--- src/rtl/tm1638_pkg.sv ---
// ============================================================================
// Module      : tm1638_pkg
// Description : Shared command constants, frame and state encodings for the
//               TM1638 frame sequencer.
// Revision    : 1.0 - initial release
// ============================================================================
`default_nettype none

package tm1638_pkg;

    localparam logic [7:0] CMD_WRITE_AUTO = 8'h40;
    localparam logic [7:0] CMD_ADDR0      = 8'hC0;
    localparam logic [7:0] CMD_DISP_CTRL  = 8'h80;
    localparam logic [7:0] CMD_READ_KEYS  = 8'h42;

    typedef enum logic [1:0] {
        FR_MODE = 2'd0,
        FR_DISP = 2'd1,
        FR_CTRL = 2'd2,
        FR_KEYS = 2'd3
    } frame_t;

    typedef enum logic [2:0] {
        ST_IDLE  = 3'd0,
        ST_START = 3'd1,
        ST_BUSY  = 3'd2,
        ST_NEXT  = 3'd3,
        ST_GAP   = 3'd4
    } seq_state_t;

    function automatic logic [7:0] cmd_byte(input frame_t f, input logic disp_on,
                                            input logic [2:0] bright);
        case (f)
            FR_MODE: return CMD_WRITE_AUTO;
            FR_DISP: return CMD_ADDR0;
            FR_CTRL: return CMD_DISP_CTRL | {4'b0000, disp_on, bright};
            default: return CMD_READ_KEYS;
        endcase
    endfunction

    function automatic logic [4:0] data_count(input frame_t f);
        case (f)
            FR_DISP: return 5'd16;
            FR_KEYS: return 5'd4;
            default: return 5'd0;
        endcase
    endfunction

endpackage

`default_nettype wire

--- src/rtl/tm1638_frame_sequencer.sv ---
// ============================================================================
// Module      : tm1638_frame_sequencer
// Description : Runs the mode / display / control / key-read refresh cycle
//               against a TM1638 transceiver, with display buffer and key scan.
// Revision    : 1.0 - initial release
// ============================================================================
`default_nettype none

module tm1638_frame_sequencer
    import tm1638_pkg::*;
#(
    parameter int GAP_CYCLES     = 50000,
    parameter int TIMEOUT_CYCLES = 1000000
) (
    input  logic        mclk,
    input  logic        rst_n,
    input  logic        en,
    input  logic        disp_on,
    input  logic [2:0]  bright,
    input  logic        disp_we,
    input  logic [3:0]  disp_addr,
    input  logic [7:0]  disp_wdata,
    output logic        com_start,
    output logic        r_nw,
    output logic [4:0]  data_cnt,
    output logic [7:0]  wdata,
    input  logic        cmd_request,
    input  logic [4:0]  data_addr,
    input  logic [7:0]  rdata,
    input  logic        rdata_valid,
    input  logic        com_stop,
    output logic [31:0] keys,
    output logic        key_valid,
    output logic        key_change,
    output logic        busy,
    output logic        err_timeout
);

    localparam int GAP_W = (GAP_CYCLES > 1) ? $clog2(GAP_CYCLES) : 1;
    localparam int WD_W  = (TIMEOUT_CYCLES > 1) ? $clog2(TIMEOUT_CYCLES) : 1;
    localparam logic [GAP_W-1:0] GAP_LOAD = GAP_W'((GAP_CYCLES > 0) ? GAP_CYCLES - 1 : 0);
    localparam logic [WD_W-1:0]  WD_LAST  = WD_W'((TIMEOUT_CYCLES > 0) ? TIMEOUT_CYCLES - 1 : 0);

    seq_state_t        r_state;
    seq_state_t        w_state_nxt;
    frame_t            r_f;
    frame_t            w_f_nxt;
    logic [GAP_W-1:0]  r_gap_cnt;
    logic [WD_W-1:0]   r_wdog;
    logic              r_com_stop_d;
    logic              r_rdata_valid_d;
    logic              r_read;
    logic [4:0]        r_data_cnt;
    logic [7:0]        r_disp_buf [16];
    logic [7:0]        r_shadow   [16];
    logic [7:0]        r_key_tmp  [4];
    logic [31:0]       r_keys;
    logic              r_key_valid;
    logic              r_key_change;
    logic              w_stop_fall;
    logic              w_rv_rise;
    logic              w_timeout;
    logic [31:0]       w_key_word;
    logic [7:0]        w_cmd;

    assign w_stop_fall = r_com_stop_d & ~com_stop;
    assign w_rv_rise   = rdata_valid & ~r_rdata_valid_d;
    assign w_key_word  = {r_key_tmp[3], r_key_tmp[2], r_key_tmp[1], r_key_tmp[0]};
    assign w_cmd       = cmd_byte(r_f, disp_on, bright);

    always_comb begin
        w_state_nxt = r_state;
        w_f_nxt     = r_f;
        w_timeout   = 1'b0;
        case (r_state)
            ST_IDLE: begin
                if (en) begin
                    w_state_nxt = ST_START;
                    w_f_nxt     = FR_MODE;
                end
            end
            ST_START: w_state_nxt = ST_BUSY;
            ST_BUSY: begin
                // A real completion wins over a watchdog expiry in the same cycle.
                if (w_stop_fall) begin
                    w_state_nxt = ST_NEXT;
                end else if (r_wdog == WD_LAST) begin
                    w_timeout   = 1'b1;
                    w_state_nxt = ST_GAP;
                    w_f_nxt     = FR_MODE;
                end
            end
            ST_NEXT: begin
                if (r_f == FR_KEYS) begin
                    w_state_nxt = ST_GAP;
                    w_f_nxt     = FR_MODE;
                end else if (en) begin
                    w_state_nxt = ST_START;
                    w_f_nxt     = frame_t'(r_f + 2'd1);
                end else begin
                    w_state_nxt = ST_IDLE;
                    w_f_nxt     = FR_MODE;
                end
            end
            ST_GAP: begin
                if (r_gap_cnt == '0) begin
                    w_state_nxt = en ? ST_START : ST_IDLE;
                end
            end
            default: begin
                w_state_nxt = ST_IDLE;
                w_f_nxt     = FR_MODE;
            end
        endcase
    end

    always_ff @(posedge mclk or negedge rst_n) begin
        if (!rst_n) begin
            r_state         <= ST_IDLE;
            r_f             <= FR_MODE;
            r_gap_cnt       <= '0;
            r_wdog          <= '0;
            r_com_stop_d    <= 1'b0;
            r_rdata_valid_d <= 1'b0;
            r_read          <= 1'b0;
            r_data_cnt      <= 5'd0;
        end else begin
            r_state         <= w_state_nxt;
            r_f             <= w_f_nxt;
            r_com_stop_d    <= com_stop;
            r_rdata_valid_d <= rdata_valid;
            if ((r_state != ST_GAP) && (w_state_nxt == ST_GAP)) begin
                r_gap_cnt <= GAP_LOAD;
            end else if ((r_state == ST_GAP) && (r_gap_cnt != '0)) begin
                r_gap_cnt <= r_gap_cnt - GAP_W'(1);
            end
            if (r_state == ST_START) begin
                r_wdog <= '0;
            end else if (r_state == ST_BUSY) begin
                r_wdog <= r_wdog + WD_W'(1);
            end
            // Transaction attributes are latched on entry to START and held through BUSY.
            if (w_state_nxt == ST_START) begin
                r_read     <= (w_f_nxt == FR_KEYS);
                r_data_cnt <= data_count(w_f_nxt);
            end
        end
    end

    always_ff @(posedge mclk or negedge rst_n) begin
        if (!rst_n) begin
            for (int i = 0; i < 16; i++) r_disp_buf[i] <= 8'h00;
        end else if (disp_we) begin
            r_disp_buf[disp_addr] <= disp_wdata;
        end
    end

    always_ff @(posedge mclk or negedge rst_n) begin
        if (!rst_n) begin
            for (int i = 0; i < 16; i++) r_shadow[i] <= 8'h00;
        end else if ((r_state == ST_START) && (r_f == FR_DISP)) begin
            r_shadow <= r_disp_buf;
        end
    end

    always_ff @(posedge mclk or negedge rst_n) begin
        if (!rst_n) begin
            for (int i = 0; i < 4; i++) r_key_tmp[i] <= 8'h00;
            r_keys       <= 32'h0;
            r_key_valid  <= 1'b0;
            r_key_change <= 1'b0;
        end else begin
            r_key_valid  <= 1'b0;
            r_key_change <= 1'b0;
            if (w_timeout) begin
                for (int i = 0; i < 4; i++) r_key_tmp[i] <= 8'h00;
            end else if ((r_state == ST_BUSY) && (r_f == FR_KEYS) && w_rv_rise &&
                         (data_addr < 5'd4)) begin
                r_key_tmp[data_addr[1:0]] <= rdata;
            end
            if ((r_state == ST_NEXT) && (r_f == FR_KEYS)) begin
                r_keys       <= w_key_word;
                r_key_valid  <= 1'b1;
                r_key_change <= (w_key_word != r_keys);
            end
        end
    end

    assign com_start   = (r_state == ST_START);
    assign busy        = (r_state == ST_START) || (r_state == ST_BUSY) || (r_state == ST_NEXT);
    assign err_timeout = w_timeout;
    assign r_nw        = r_read;
    assign data_cnt    = r_data_cnt;
    assign keys        = r_keys;
    assign key_valid   = r_key_valid;
    assign key_change  = r_key_change;
    assign wdata       = cmd_request ? w_cmd :
                         ((r_f == FR_DISP) ? r_shadow[data_addr[3:0]] : 8'h00);

endmodule

`default_nettype wire

--- config.mk ---
export PLATFORM = asap7
export DESIGN_NAME = tm1638_frame_sequencer
export DESIGN_NICKNAME = d
export VERILOG_FILES = /design/src/rtl/tm1638_pkg.sv /design/src/rtl/tm1638_frame_sequencer.sv
export SDC_FILE = /design/constraint.sdc
export NUM_CORES = 1
export LEC_CHECK = 0
export BUFFER_PORTS_ARGS = -buffer_cell BUFx2_ASAP7_75t_R
export CAP_MARGIN = 30
export CORE_MARGIN = 1.5
export CORE_UTILIZATION = 45
export CORNER = TC
export CTS_CLUSTER_DIAMETER = 50
export CTS_CLUSTER_SIZE = 20
export DETAILED_ROUTE_END_ITERATION = 16
export GPL_TIMING_DRIVEN = 0
export PLACE_DENSITY = 0.67
export SYNTH_ARGS = -nofsm -noshare
export SYNTH_HDL_FRONTEND = slang
export SYNTH_SLANG_ARGS = --single-unit
--- constraint.sdc ---
# times in ps, capacitances in fF
create_clock -name mclk -period 790 [get_ports mclk]
set_input_delay 237 -clock mclk [delete_from_list [all_inputs] [get_ports mclk]]
set_output_delay 237 -clock mclk [all_outputs]
set_load 1 [all_outputs]
# Word-level counts from Yosys, hierarchy flattened
# Cells that the tools add are included.
[word_totals]
regBits = 371
inputBits = 36
out_inout_bits = 51
[op_classes]
add_sub_neg = 3
order_cmp = 6
n_eq_ne = 14
mux = 37
bitwise = 7
reduce_logical = 19
[op_table]
columns = ["op", "n"]
rows = [
  ["128-bit bitwise mux", 1],
  ["32-bit 2-to-1 mux", 2],
  ["8-bit 2-to-1 mux", 6],
  ["20-bit 2-to-1 mux", 2],
  ["8-bit binary-select mux with 4-bit select", 1],
  ["32-bit bitwise mux", 1],
  ["8-bit demux with 4-bit select", 1],
  ["16-bit 2-to-1 mux", 2],
  ["32-bit inequality test", 1],
  ["8-bit one-hot mux with 3 select lines", 1],
  ["20-bit by 1-bit adder with 20-bit output (second input constant)", 1],
  ["20-bit == test (second input constant)", 1],
  ["8-bit demux with 2-bit select", 1],
  ["16-bit logical NOT", 1],
  ["16-bit nonzero test", 1],
  ["16-bit by 1-bit subtractor with 16-bit output (second input constant)", 1],
  ["3-bit 2-to-1 mux", 5],
  ["3-bit one-hot mux with 5 select lines", 1],
  ["5-bit greater-or-equal comparator (second input constant)", 2],
  ["2-bit 2-to-1 mux", 5],
  ["4-bit inverter with 5-bit output", 2],
  ["5-bit one-hot mux with 2 select lines", 1],
  ["1-bit logical AND", 9],
  ["2-bit one-hot mux with 4 select lines", 1],
  ["other kinds (20)", 36],
]

# Depth between registers and ports, before layout
# Gate-level depths: netlist of the first run.
[depth]
depth_word = 8
ltp_mapped = 10
depth_no_buf = 8

# Least setup slack after synthesis of the first run
# Ideal clock, no wire load.
[synth_timing]
path_type = "input-to-output"
startpoint = "in data_addr[0]"
endpoint = "out wdata[5]"
arrival_ps = 470.0
t_required_ps = 553.0
path_slack_ps = 83.0
stages = 8
cell_sequence = "BUFx2 BUFx2 NAND2x1 BUFx2 OAI22x1 OR3x1 OA211x2 OA21x2"
[synth_between]
elab_chain_cells = 6
[synth_lines]
columns = ["element", "line_no", "text"]
rows = [
  ["start: declaration", "tm1638_frame_sequencer.sv:28", "input logic [4:0] data_addr,"],
  ["4-bit inverter with 5-bit output (implied by the code)", "tm1638_frame_sequencer.sv:198", "((r_f == FR_DISP) ? r_shadow[data_addr[3:0]] : 8'h00);"],
  ["8-bit binary-select mux with 4-bit select", "tm1638_frame_sequencer.sv:198", ""],
  ["8-bit 2-to-1 mux (implied by the code) (2 in a row)", "tm1638_frame_sequencer.sv:198", ""],
  ["8-bit 2-to-1 mux", "tm1638_frame_sequencer.sv:198", ""],
  ["8-bit 2-to-1 mux", "tm1638_frame_sequencer.sv:197", "assign wdata = cmd_request ? w_cmd :"],
  ["end: declaration", "tm1638_frame_sequencer.sv:26", "output logic [7:0] wdata,"],
]
# Every way passes these cells. The select of a mux whose other input is x is not followed.

# Worst setup path in the final report of the first run
[layout_timing]
startpoint = "in data_addr[1]"
endpoint = "out wdata[3]"
# The elaborated chain is that of the path after synthesis.

==> out/summary.md, run 1 <==
The flow ran to the end, and the final reports show no timing, DRC or antenna violations. For the post-route M2 wirelength, the log shows 2298 microns. TritonCTS built the clock tree. In the routed layout, each cell is associated on average with a via count of 7.604. CTS placed an instance of BUFx8_ASAP7_75t_R at the clock tree root. The net count of the finished layout is 2201. The logs give 553 ps for the required time of the critical path and 367 for the number of clock sinks seen by CTS. In this run the vertical extent of the chip is 27.14 microns.

The number of H-tree levels is 1. The logs give 2117 uV for the worst supply voltage drop on vdd and 15.47k for the via count of the first global-routing pass. Buffers placed on the I/O ports in this run total 78.

Wire segments on M4 add up to 579 microns in the final route. After the first detailed-routing iteration, the DRC count stood at 444. During I/O placement, the number of pins put on the boundary was 87.

At the pin with the least slew margin, the transition time is 231.2 ps. The tools report the normalized max-slew margin as 27.74%. The setup check on the worst reg-to-reg path leaves a slack of 413 ps.

The run gives 1691 as the synthesized instance count. The clock period could shrink to 779.1 ps. Start-to-end type of the worst setup path: input port to output port.

For this run, the detailed router's first-pass iteration total came to 4. The tools report the kind of launch point of the worst setup path as an input port. The max-slew violation total from the final report came out at 0. The leakage power of the design came out at 207.4 nW.

Clock tree synthesis inserted a total of 22 buffers. The synthesized netlist contains 36 unique library cells. The sequential element share of the synthesized area came out at 53.06%. The final critical path takes up 98.62% of the cycle. The ratio of cells with drive above 1 in the final layout was 29.93%.

The CTS clock-pin slew for the worst setup and hold paths was 19 ps; the netlist area before placement was 262.2 sq um. For the vias after detailed routing, the log shows 17.80k. In this run the power density over the cells is 5741 nW/um^2. Relative to the synthesized area, the layout overhead comes to 13.77%. The maximum root-to-sink buffer count is 3, and the total global routing overflow is 0. The worst setup path is captured at an output port. The number of setup violations in the final report is 0. Entering global routing, the biggest net connects 101 pins. The startpoint identified for the worst hold timing path is r_shadow[42].

The logs give 9054 microns for the first-pass GRT wire length and 290.9 sq um for the post-place instance area. Detailed placement finished with a half-perimeter wire length of 4275 microns. Once the floorplan was initialized, standard cells occupied 45.82% of the core.

The number of cells traversed by the worst hold path was 1; the count of unresolved DRC violations after routing was 0. The logs give 0 for the number of antenna repair diodes and 1 for the yosys synthesis warning count. The die covers 736.4 sq um. For the worst path arrival time, the log shows 542 ps. Destination of the worst register-to-register timing path: r_shadow[79]. The average instance in the mapped netlist occupies 0.1550 sq um.

Final-report hold violation count: 0. The capture endpoint of the worst hold path is r_shadow[42]. Static timing analysis puts the maximum clock frequency at 1284 MHz. The die width is 27.14 microns. For the final antenna-violating net count, the log shows 0. The core area is 572.2 sq um. Between clock sinks in the finished design, the worst skew comes to 9.933 ps. The largest fanout on the critical path works out to 10. Once layout is done, the placed cells without fillers occupy 298.3 sq um.

Global routing used 9.654% of the available tracks. The run gives 1.712 mW as the total power. Counting cells, the worst reg-to-reg path comes to 7. The per-cell routed wire length was 2.569 microns. The number of max-cap violations was 0. Setup repair after global routing left no endpoint under its margin.

At the end of routability-driven placement, the weighted congestion stood at 0.5877. The number of register bits inferred by synthesis came out at 367. The min-delay analysis places its worst path in the category flop to flop. The tools report the critical register-to-register path startpoint as r_f[0].

Clock latency on the worst-skew pair, taken at its later pin, is 95 ps. The final layout contains routed wiring with a total length of 6014 microns. The tools report the row count as 88. Wire segments on M3 add up to 2984 microns in the final route.
## how the worst max path moves through the flow
stage | start | endpoint | slack, ps | cells after the start
6_report | data_addr[1] | wdata[3] | 11 | 9
5_1_grt | data_addr[1] | wdata[2] | 4 | 9
3_5_place_dp | data_addr[0] | wdata[5] | 11 | 9
3_3_place_gp | rst_n | r_disp_buf[91] | -149 | 1
2_1_floorplan | data_addr[0] | wdata[5] | 83 | 8
4_1_cts | data_addr[0] | wdata[5] | 11 | 9
## layout make-up
type	instances	area (sq um)
Clock inverter	1	0.3499
Timing Repair Buffer	82	7.538
Tie cell	370	16.18
Sequential cell	367	139.1
Tap cell	176	5.132
Clock buffer	23	6.940
Buffer	121	9.069
Inverter	114	5.190
Fill cell	2913	273.9
Multi-Input combinational cell	1087	108.8
## worst max-delay path, cell delays in order
cell and delay [ps]:
BUFx2_ASAP7_75t_R 30, INVx1_ASAP7_75t_R 43, BUFx2_ASAP7_75t_R 51, OA211x2_ASAP7_75t_R 50, OR3x1_ASAP7_75t_R 34, AND3x1_ASAP7_75t_R 19
AO21x1_ASAP7_75t_R 24, AO22x1_ASAP7_75t_R 27, BUFx2_ASAP7_75t_R 20
## registers in the layout, indices dropped and copies added, names as in the netlist, 2 cells and up
signal,count
r_f,2
data_cnt,2
r_disp_buf,128
r_gap_cnt,16
r_shadow,128
keys,32
r_state,3
r_key_tmp,32
r_wdog,20
## layout by cell type, fill, tap and decap left out, types with 81 or more instances in the layout
cell type,n
TIEHIx1_ASAP7_75t_R,367
AOI21x1_ASAP7_75t_R,93
NAND2x1_ASAP7_75t_R,235
OA21x2_ASAP7_75t_R,154
OA211x2_ASAP7_75t_R,81
AND2x2_ASAP7_75t_R,118
AO21x1_ASAP7_75t_R,97
BUFx2_ASAP7_75t_R,193
INVx1_ASAP7_75t_R,112
DFFASRHQNx1_ASAP7_75t_R,367
## synth_stat cells (all sizes together)
| cell type | count | area share [%] |
|---|---|---|
| XNOR2 | 7 | 0.43 |
| AO22 | 3 | 0.15 |
| AO221 | 1 | 0.056 |
| AND5 | 3 | 0.13 |
| NOR3 | 1 | 0.11 |
| AOI22 | 4 | 0.22 |
| OA211 | 81 | 3.6 |
| DFFASRHQN | 367 | 53 |
| OR2 | 18 | 0.60 |
| AOI211 | 1 | 0.067 |
| XOR2 | 35 | 2.1 |
| OA21 | 154 | 6.0 |
| AND4 | 19 | 0.74 |
| BUF | 121 | 3.5 |
| TIEHI | 1 | 0.017 |
| TIELO | 1 | 0.017 |
| NAND2 | 236 | 7.9 |
| OA221 | 1 | 0.089 |
| OAI22 | 8 | 0.44 |
| OR5 | 13 | 0.58 |
| OA222 | 1 | 0.067 |
| OA31 | 2 | 0.17 |
| AND3 | 36 | 1.2 |
| OR3 | 45 | 1.5 |
| OR4 | 19 | 0.74 |
| AOI21 | 93 | 4.1 |
| INV | 114 | 2.0 |
| AO21 | 97 | 3.2 |
| AND2 | 118 | 3.9 |
| NOR2 | 77 | 2.6 |
| OAI21 | 14 | 0.62 |
## routing by layer
metal / GRT usage [%] / share of wire [%] / vias up
M1: - / - / 6181
M2: 24.28 / 38 / 10350
M3: 19.64 / 50 / 1139
M4: 1.605 / 9.6 / 132
M5: 1.617 / 2.5 / 2
M6: 0 / 0 / 0
M7: 0 / 0 / -
## what timing repair did
action | in CTS | in global routing
gates resized for setup | 0 | 1
setup buffers | 0 | 0
endpoints found under the setup margin | 0 | 1
hold buffers | 0 | 0
## kinds of logic (layout without fill, tap and decap cells)
logic type      after synthesis  in the layout  synth area share, %
simple gates                585            585                20.03
compound gates              460            460                18.86
flops                       367            367                53.06
buf+inv                     235            341                5.439
xor+xnor                     42             42                2.575
other cells                   2            370              0.03337
## power by group
group | internal (mW) | switching [mW] | total [mW]
Sequential | 0.723 | 0.126 | 0.850
Combinational | 0.260 | 0.229 | 0.490
Clock | 0.188 | 0.185 | 0.373
Total | 1.17 | 0.541 | 1.71
## stage by stage
stage                     utilization, %  instances  TNS, ps  setup WS (ps)  hold WS [ps]
after floorplan                        -       2059        0          83.03         55.01
after global placement             50.52       2313   -40067         -149.2         57.25
after detailed placement           50.84       2317        0          11.30         57.50
after CTS                          52.12       2341        0          10.79         57.35
after global routing               52.13       2341        0          4.288         58.43
final                              52.13       2341        0          10.94         56.71
Note: power is estimated with default switching activity, not from simulation.
==> inputs of run 2 (changes only) <==
==> constraint.sdc (replaced) <==
# times in ps, capacitances in fF
create_clock -name mclk -period 790 [get_ports mclk]
set_input_delay 79 -clock mclk [delete_from_list [all_inputs] [get_ports mclk]]
set_output_delay 79 -clock mclk [all_outputs]
set_load 1 [all_outputs]
==> out/summary.md, run 2 (synthesis gave the netlist of run 1 again) <==
The die covers 736.4 sq um. Setup repair after global routing left no endpoint under its margin. For the worst setup path, the data arrival time is 389 ps. For the overall fraction of global-route tracks in use, the log shows 9.658%. The count of port buffers added during placement came out at 78. Type of the worst min-delay path: input port to asynchronous set/reset pin.

The core area is 572.2 sq um. The post-detailed-route via-to-cell ratio was 7.594; the top achievable clock speed was 2138 MHz. The first global-routing pass estimated 9059 microns of wire. The flow ran to the end, and the final reports show no timing, DRC or antenna violations. Measured against its own limit, the worst slew margin works out to 30.14%. The first TritonRoute pass finished after 4 iterations.

87 I/O pins were placed. The floorplan has 88 rows. The tools report the worst setup skew after layout as 10.93 ps.

In this run the worst path has a maximum fanout of 10. Startpoint of the worst setup timing path: data_addr[0]. The clock passes through at most 3 buffers. The number of clock sinks seen by CTS was 367; the count of unresolved DRC violations after routing was 0. The latest clock arrival within the worst-skew pair came out at 95 ps.

In this run the critical register-to-register path is launched from r_f[0]. For the number of DRC markers in iteration 0, the log shows 456. The start-to-end type of the worst setup path is input port to output port.

VDD sags by at most 2112 uV. From left edge to right edge, the die measures 27.14 microns. The logs give 0 for the number of setup violations in the final report and 0 for the number of max-cap violations. The total global routing overflow was 0. STA classifies the critical path startpoint as an input port. The total of cells resized after clock tree synthesis was 0. The chip height was 27.14 microns; the layout net count was 2204. The CTS clock-pin slew for the worst setup and hold paths came out at 17 ps.

The logs give 4275 microns for the half-perimeter wire length of the detailed placement result and 0 for the max-slew violation total from the final report. For the number of H-tree levels, the log shows 1. From synthesis to final layout, the design area changed by 13.84%. After detailed routing, the average wire length per cell comes to 2.566 microns. For the utilization after layout, the log shows 52.16%. The routed design has 6014 microns of wire. The tools report the number of antenna repair diodes as 0. STA classifies the critical path endpoint as an output port. The tools report the leakage power of the design as 207.5 nW. After routing, the total negative slack on setup checks comes to 0 ps. The ratio of cells with drive above 1 in the final layout works out to 29.98%. The final-report hold violation count is 0, and the final antenna-violating net count is 0. The library cells used most frequently in the layout, excluding fill and tap cells, are DFFASRHQNx1_ASAP7_75t_R, TIEHIx1_ASAP7_75t_R, NAND2x1_ASAP7_75t_R, BUFx2_ASAP7_75t_R, OA21x2_ASAP7_75t_R. Counting the buffers created by CTS gives 22.

The tree is rooted in a BUFx8_ASAP7_75t_R. The routed layout has 17.80k vias. Share of the clock period used by the worst path: 59.20%.

The congestion estimate from routability-driven global placement came to 0.5877. The minimum clock period after layout came out at 467.7 ps. The initial utilization of the core area, before any placement, comes to 45.82%. The logs give 15.49k for the via count of the first global-routing pass and 101 for the maximum number of pins on one net before global-route repair. At the pin with the least slew margin, the transition time is 223.5 ps. In the final layout, the registers with the most flip-flops are r_disp_buf: 128 flops, r_shadow: 128 flops. TritonCTS built the clock tree. For this design the ratio of total power to cell area is 5737 nW/um^2.

STA puts the critical path data required time at 711 ps.
run 2: cell types whose count changed in the layout (fill, tap and decap cells not counted):
| cell | before | now |
|---|---|---|
| NAND2x2_ASAP7_75t_R | 1 | 0 |
| BUFx2_ASAP7_75t_R | 193 | 196 |
| NAND2x1_ASAP7_75t_R | 235 | 236 |
run 2: path summary, 6_finish.rpt:
kind / endpoint / slack [ps] / depth (start not counted)
max: wdata[5] / 322 / 9
min reg2reg: r_shadow[51] / 57 / 1
min: keys[20] / 1 / 2
max in group asynchronous: r_disp_buf[75] / 532 / 5
min in group mclk: r_rdata_valid_d / 6 / 2
max reg2reg: r_shadow[63] / 411 / 7
run 2: repair_timing:
item	4_1_cts	5_1_grt
hold buffers	3	0
setup buffers	0	0
setup endpoints to repair	0	0
endpoints found under the hold margin	55	0
run 2: per-stage QoR:
step / hold slack, ps / setup WS (ps) / area, sq um / power [mW] / instances
after floorplan: 55.01 / 399.0 / 278.3 / 1.241 / 2059
after global placement: 57.25 / 8.806 / 289.1 / 1.342 / 2313
after detailed placement: 57.50 / 327.3 / 290.9 / 1.345 / 2317
after CTS: 1.904 / 326.8 / 298.5 / 1.715 / 2344
after global routing: 0.3544 / 312.4 / 298.5 / 1.764 / 2344
final: 1.065 / 322.3 / 298.5 / 1.712 / 2344
run 2: power breakdown:
group          switching [mW]  internal (mW)  total [mW]
clock network           0.185          0.188       0.373
registers               0.126          0.723       0.850
logic                   0.229          0.260       0.489
total                   0.541           1.17        1.71
run 2: cell type report:
cell class / count / area (sq um)
plain buffers: 121 / 9.069
well taps: 176 / 5.132
repair buffers: 85 / 7.757
fillers: 2915 / 273.8
inverters: 114 / 5.190
clock inverters: 1 / 0.3499
tie cells: 370 / 16.18
flip-flops and latches: 367 / 139.1
multi-input cells: 1087 / 108.7
clock buffers: 23 / 6.940
run 2: layer usage:
layer | vias up | track usage [%] | wire [microns]
M2 | 10330 | 24.28 | 2279
M5 | 2 | 1.617 | 149
M3 | 1162 | 19.67 | 2984
M6 | 0 | 0 | 0
M7 | - | 0 | 0
M1 | 6187 | - | -
M4 | 122 | 1.600 | 600
run 2: critical path, cell delays in order:
cell and delay [ps]:
BUFx2_ASAP7_75t_R 21, BUFx2_ASAP7_75t_R 38, NAND2x1_ASAP7_75t_R 45, BUFx2_ASAP7_75t_R 51
OAI22x1_ASAP7_75t_R 20, OR3x1_ASAP7_75t_R 36, OA211x2_ASAP7_75t_R 41, OA21x2_ASAP7_75t_R 27
BUFx2_ASAP7_75t_R 21
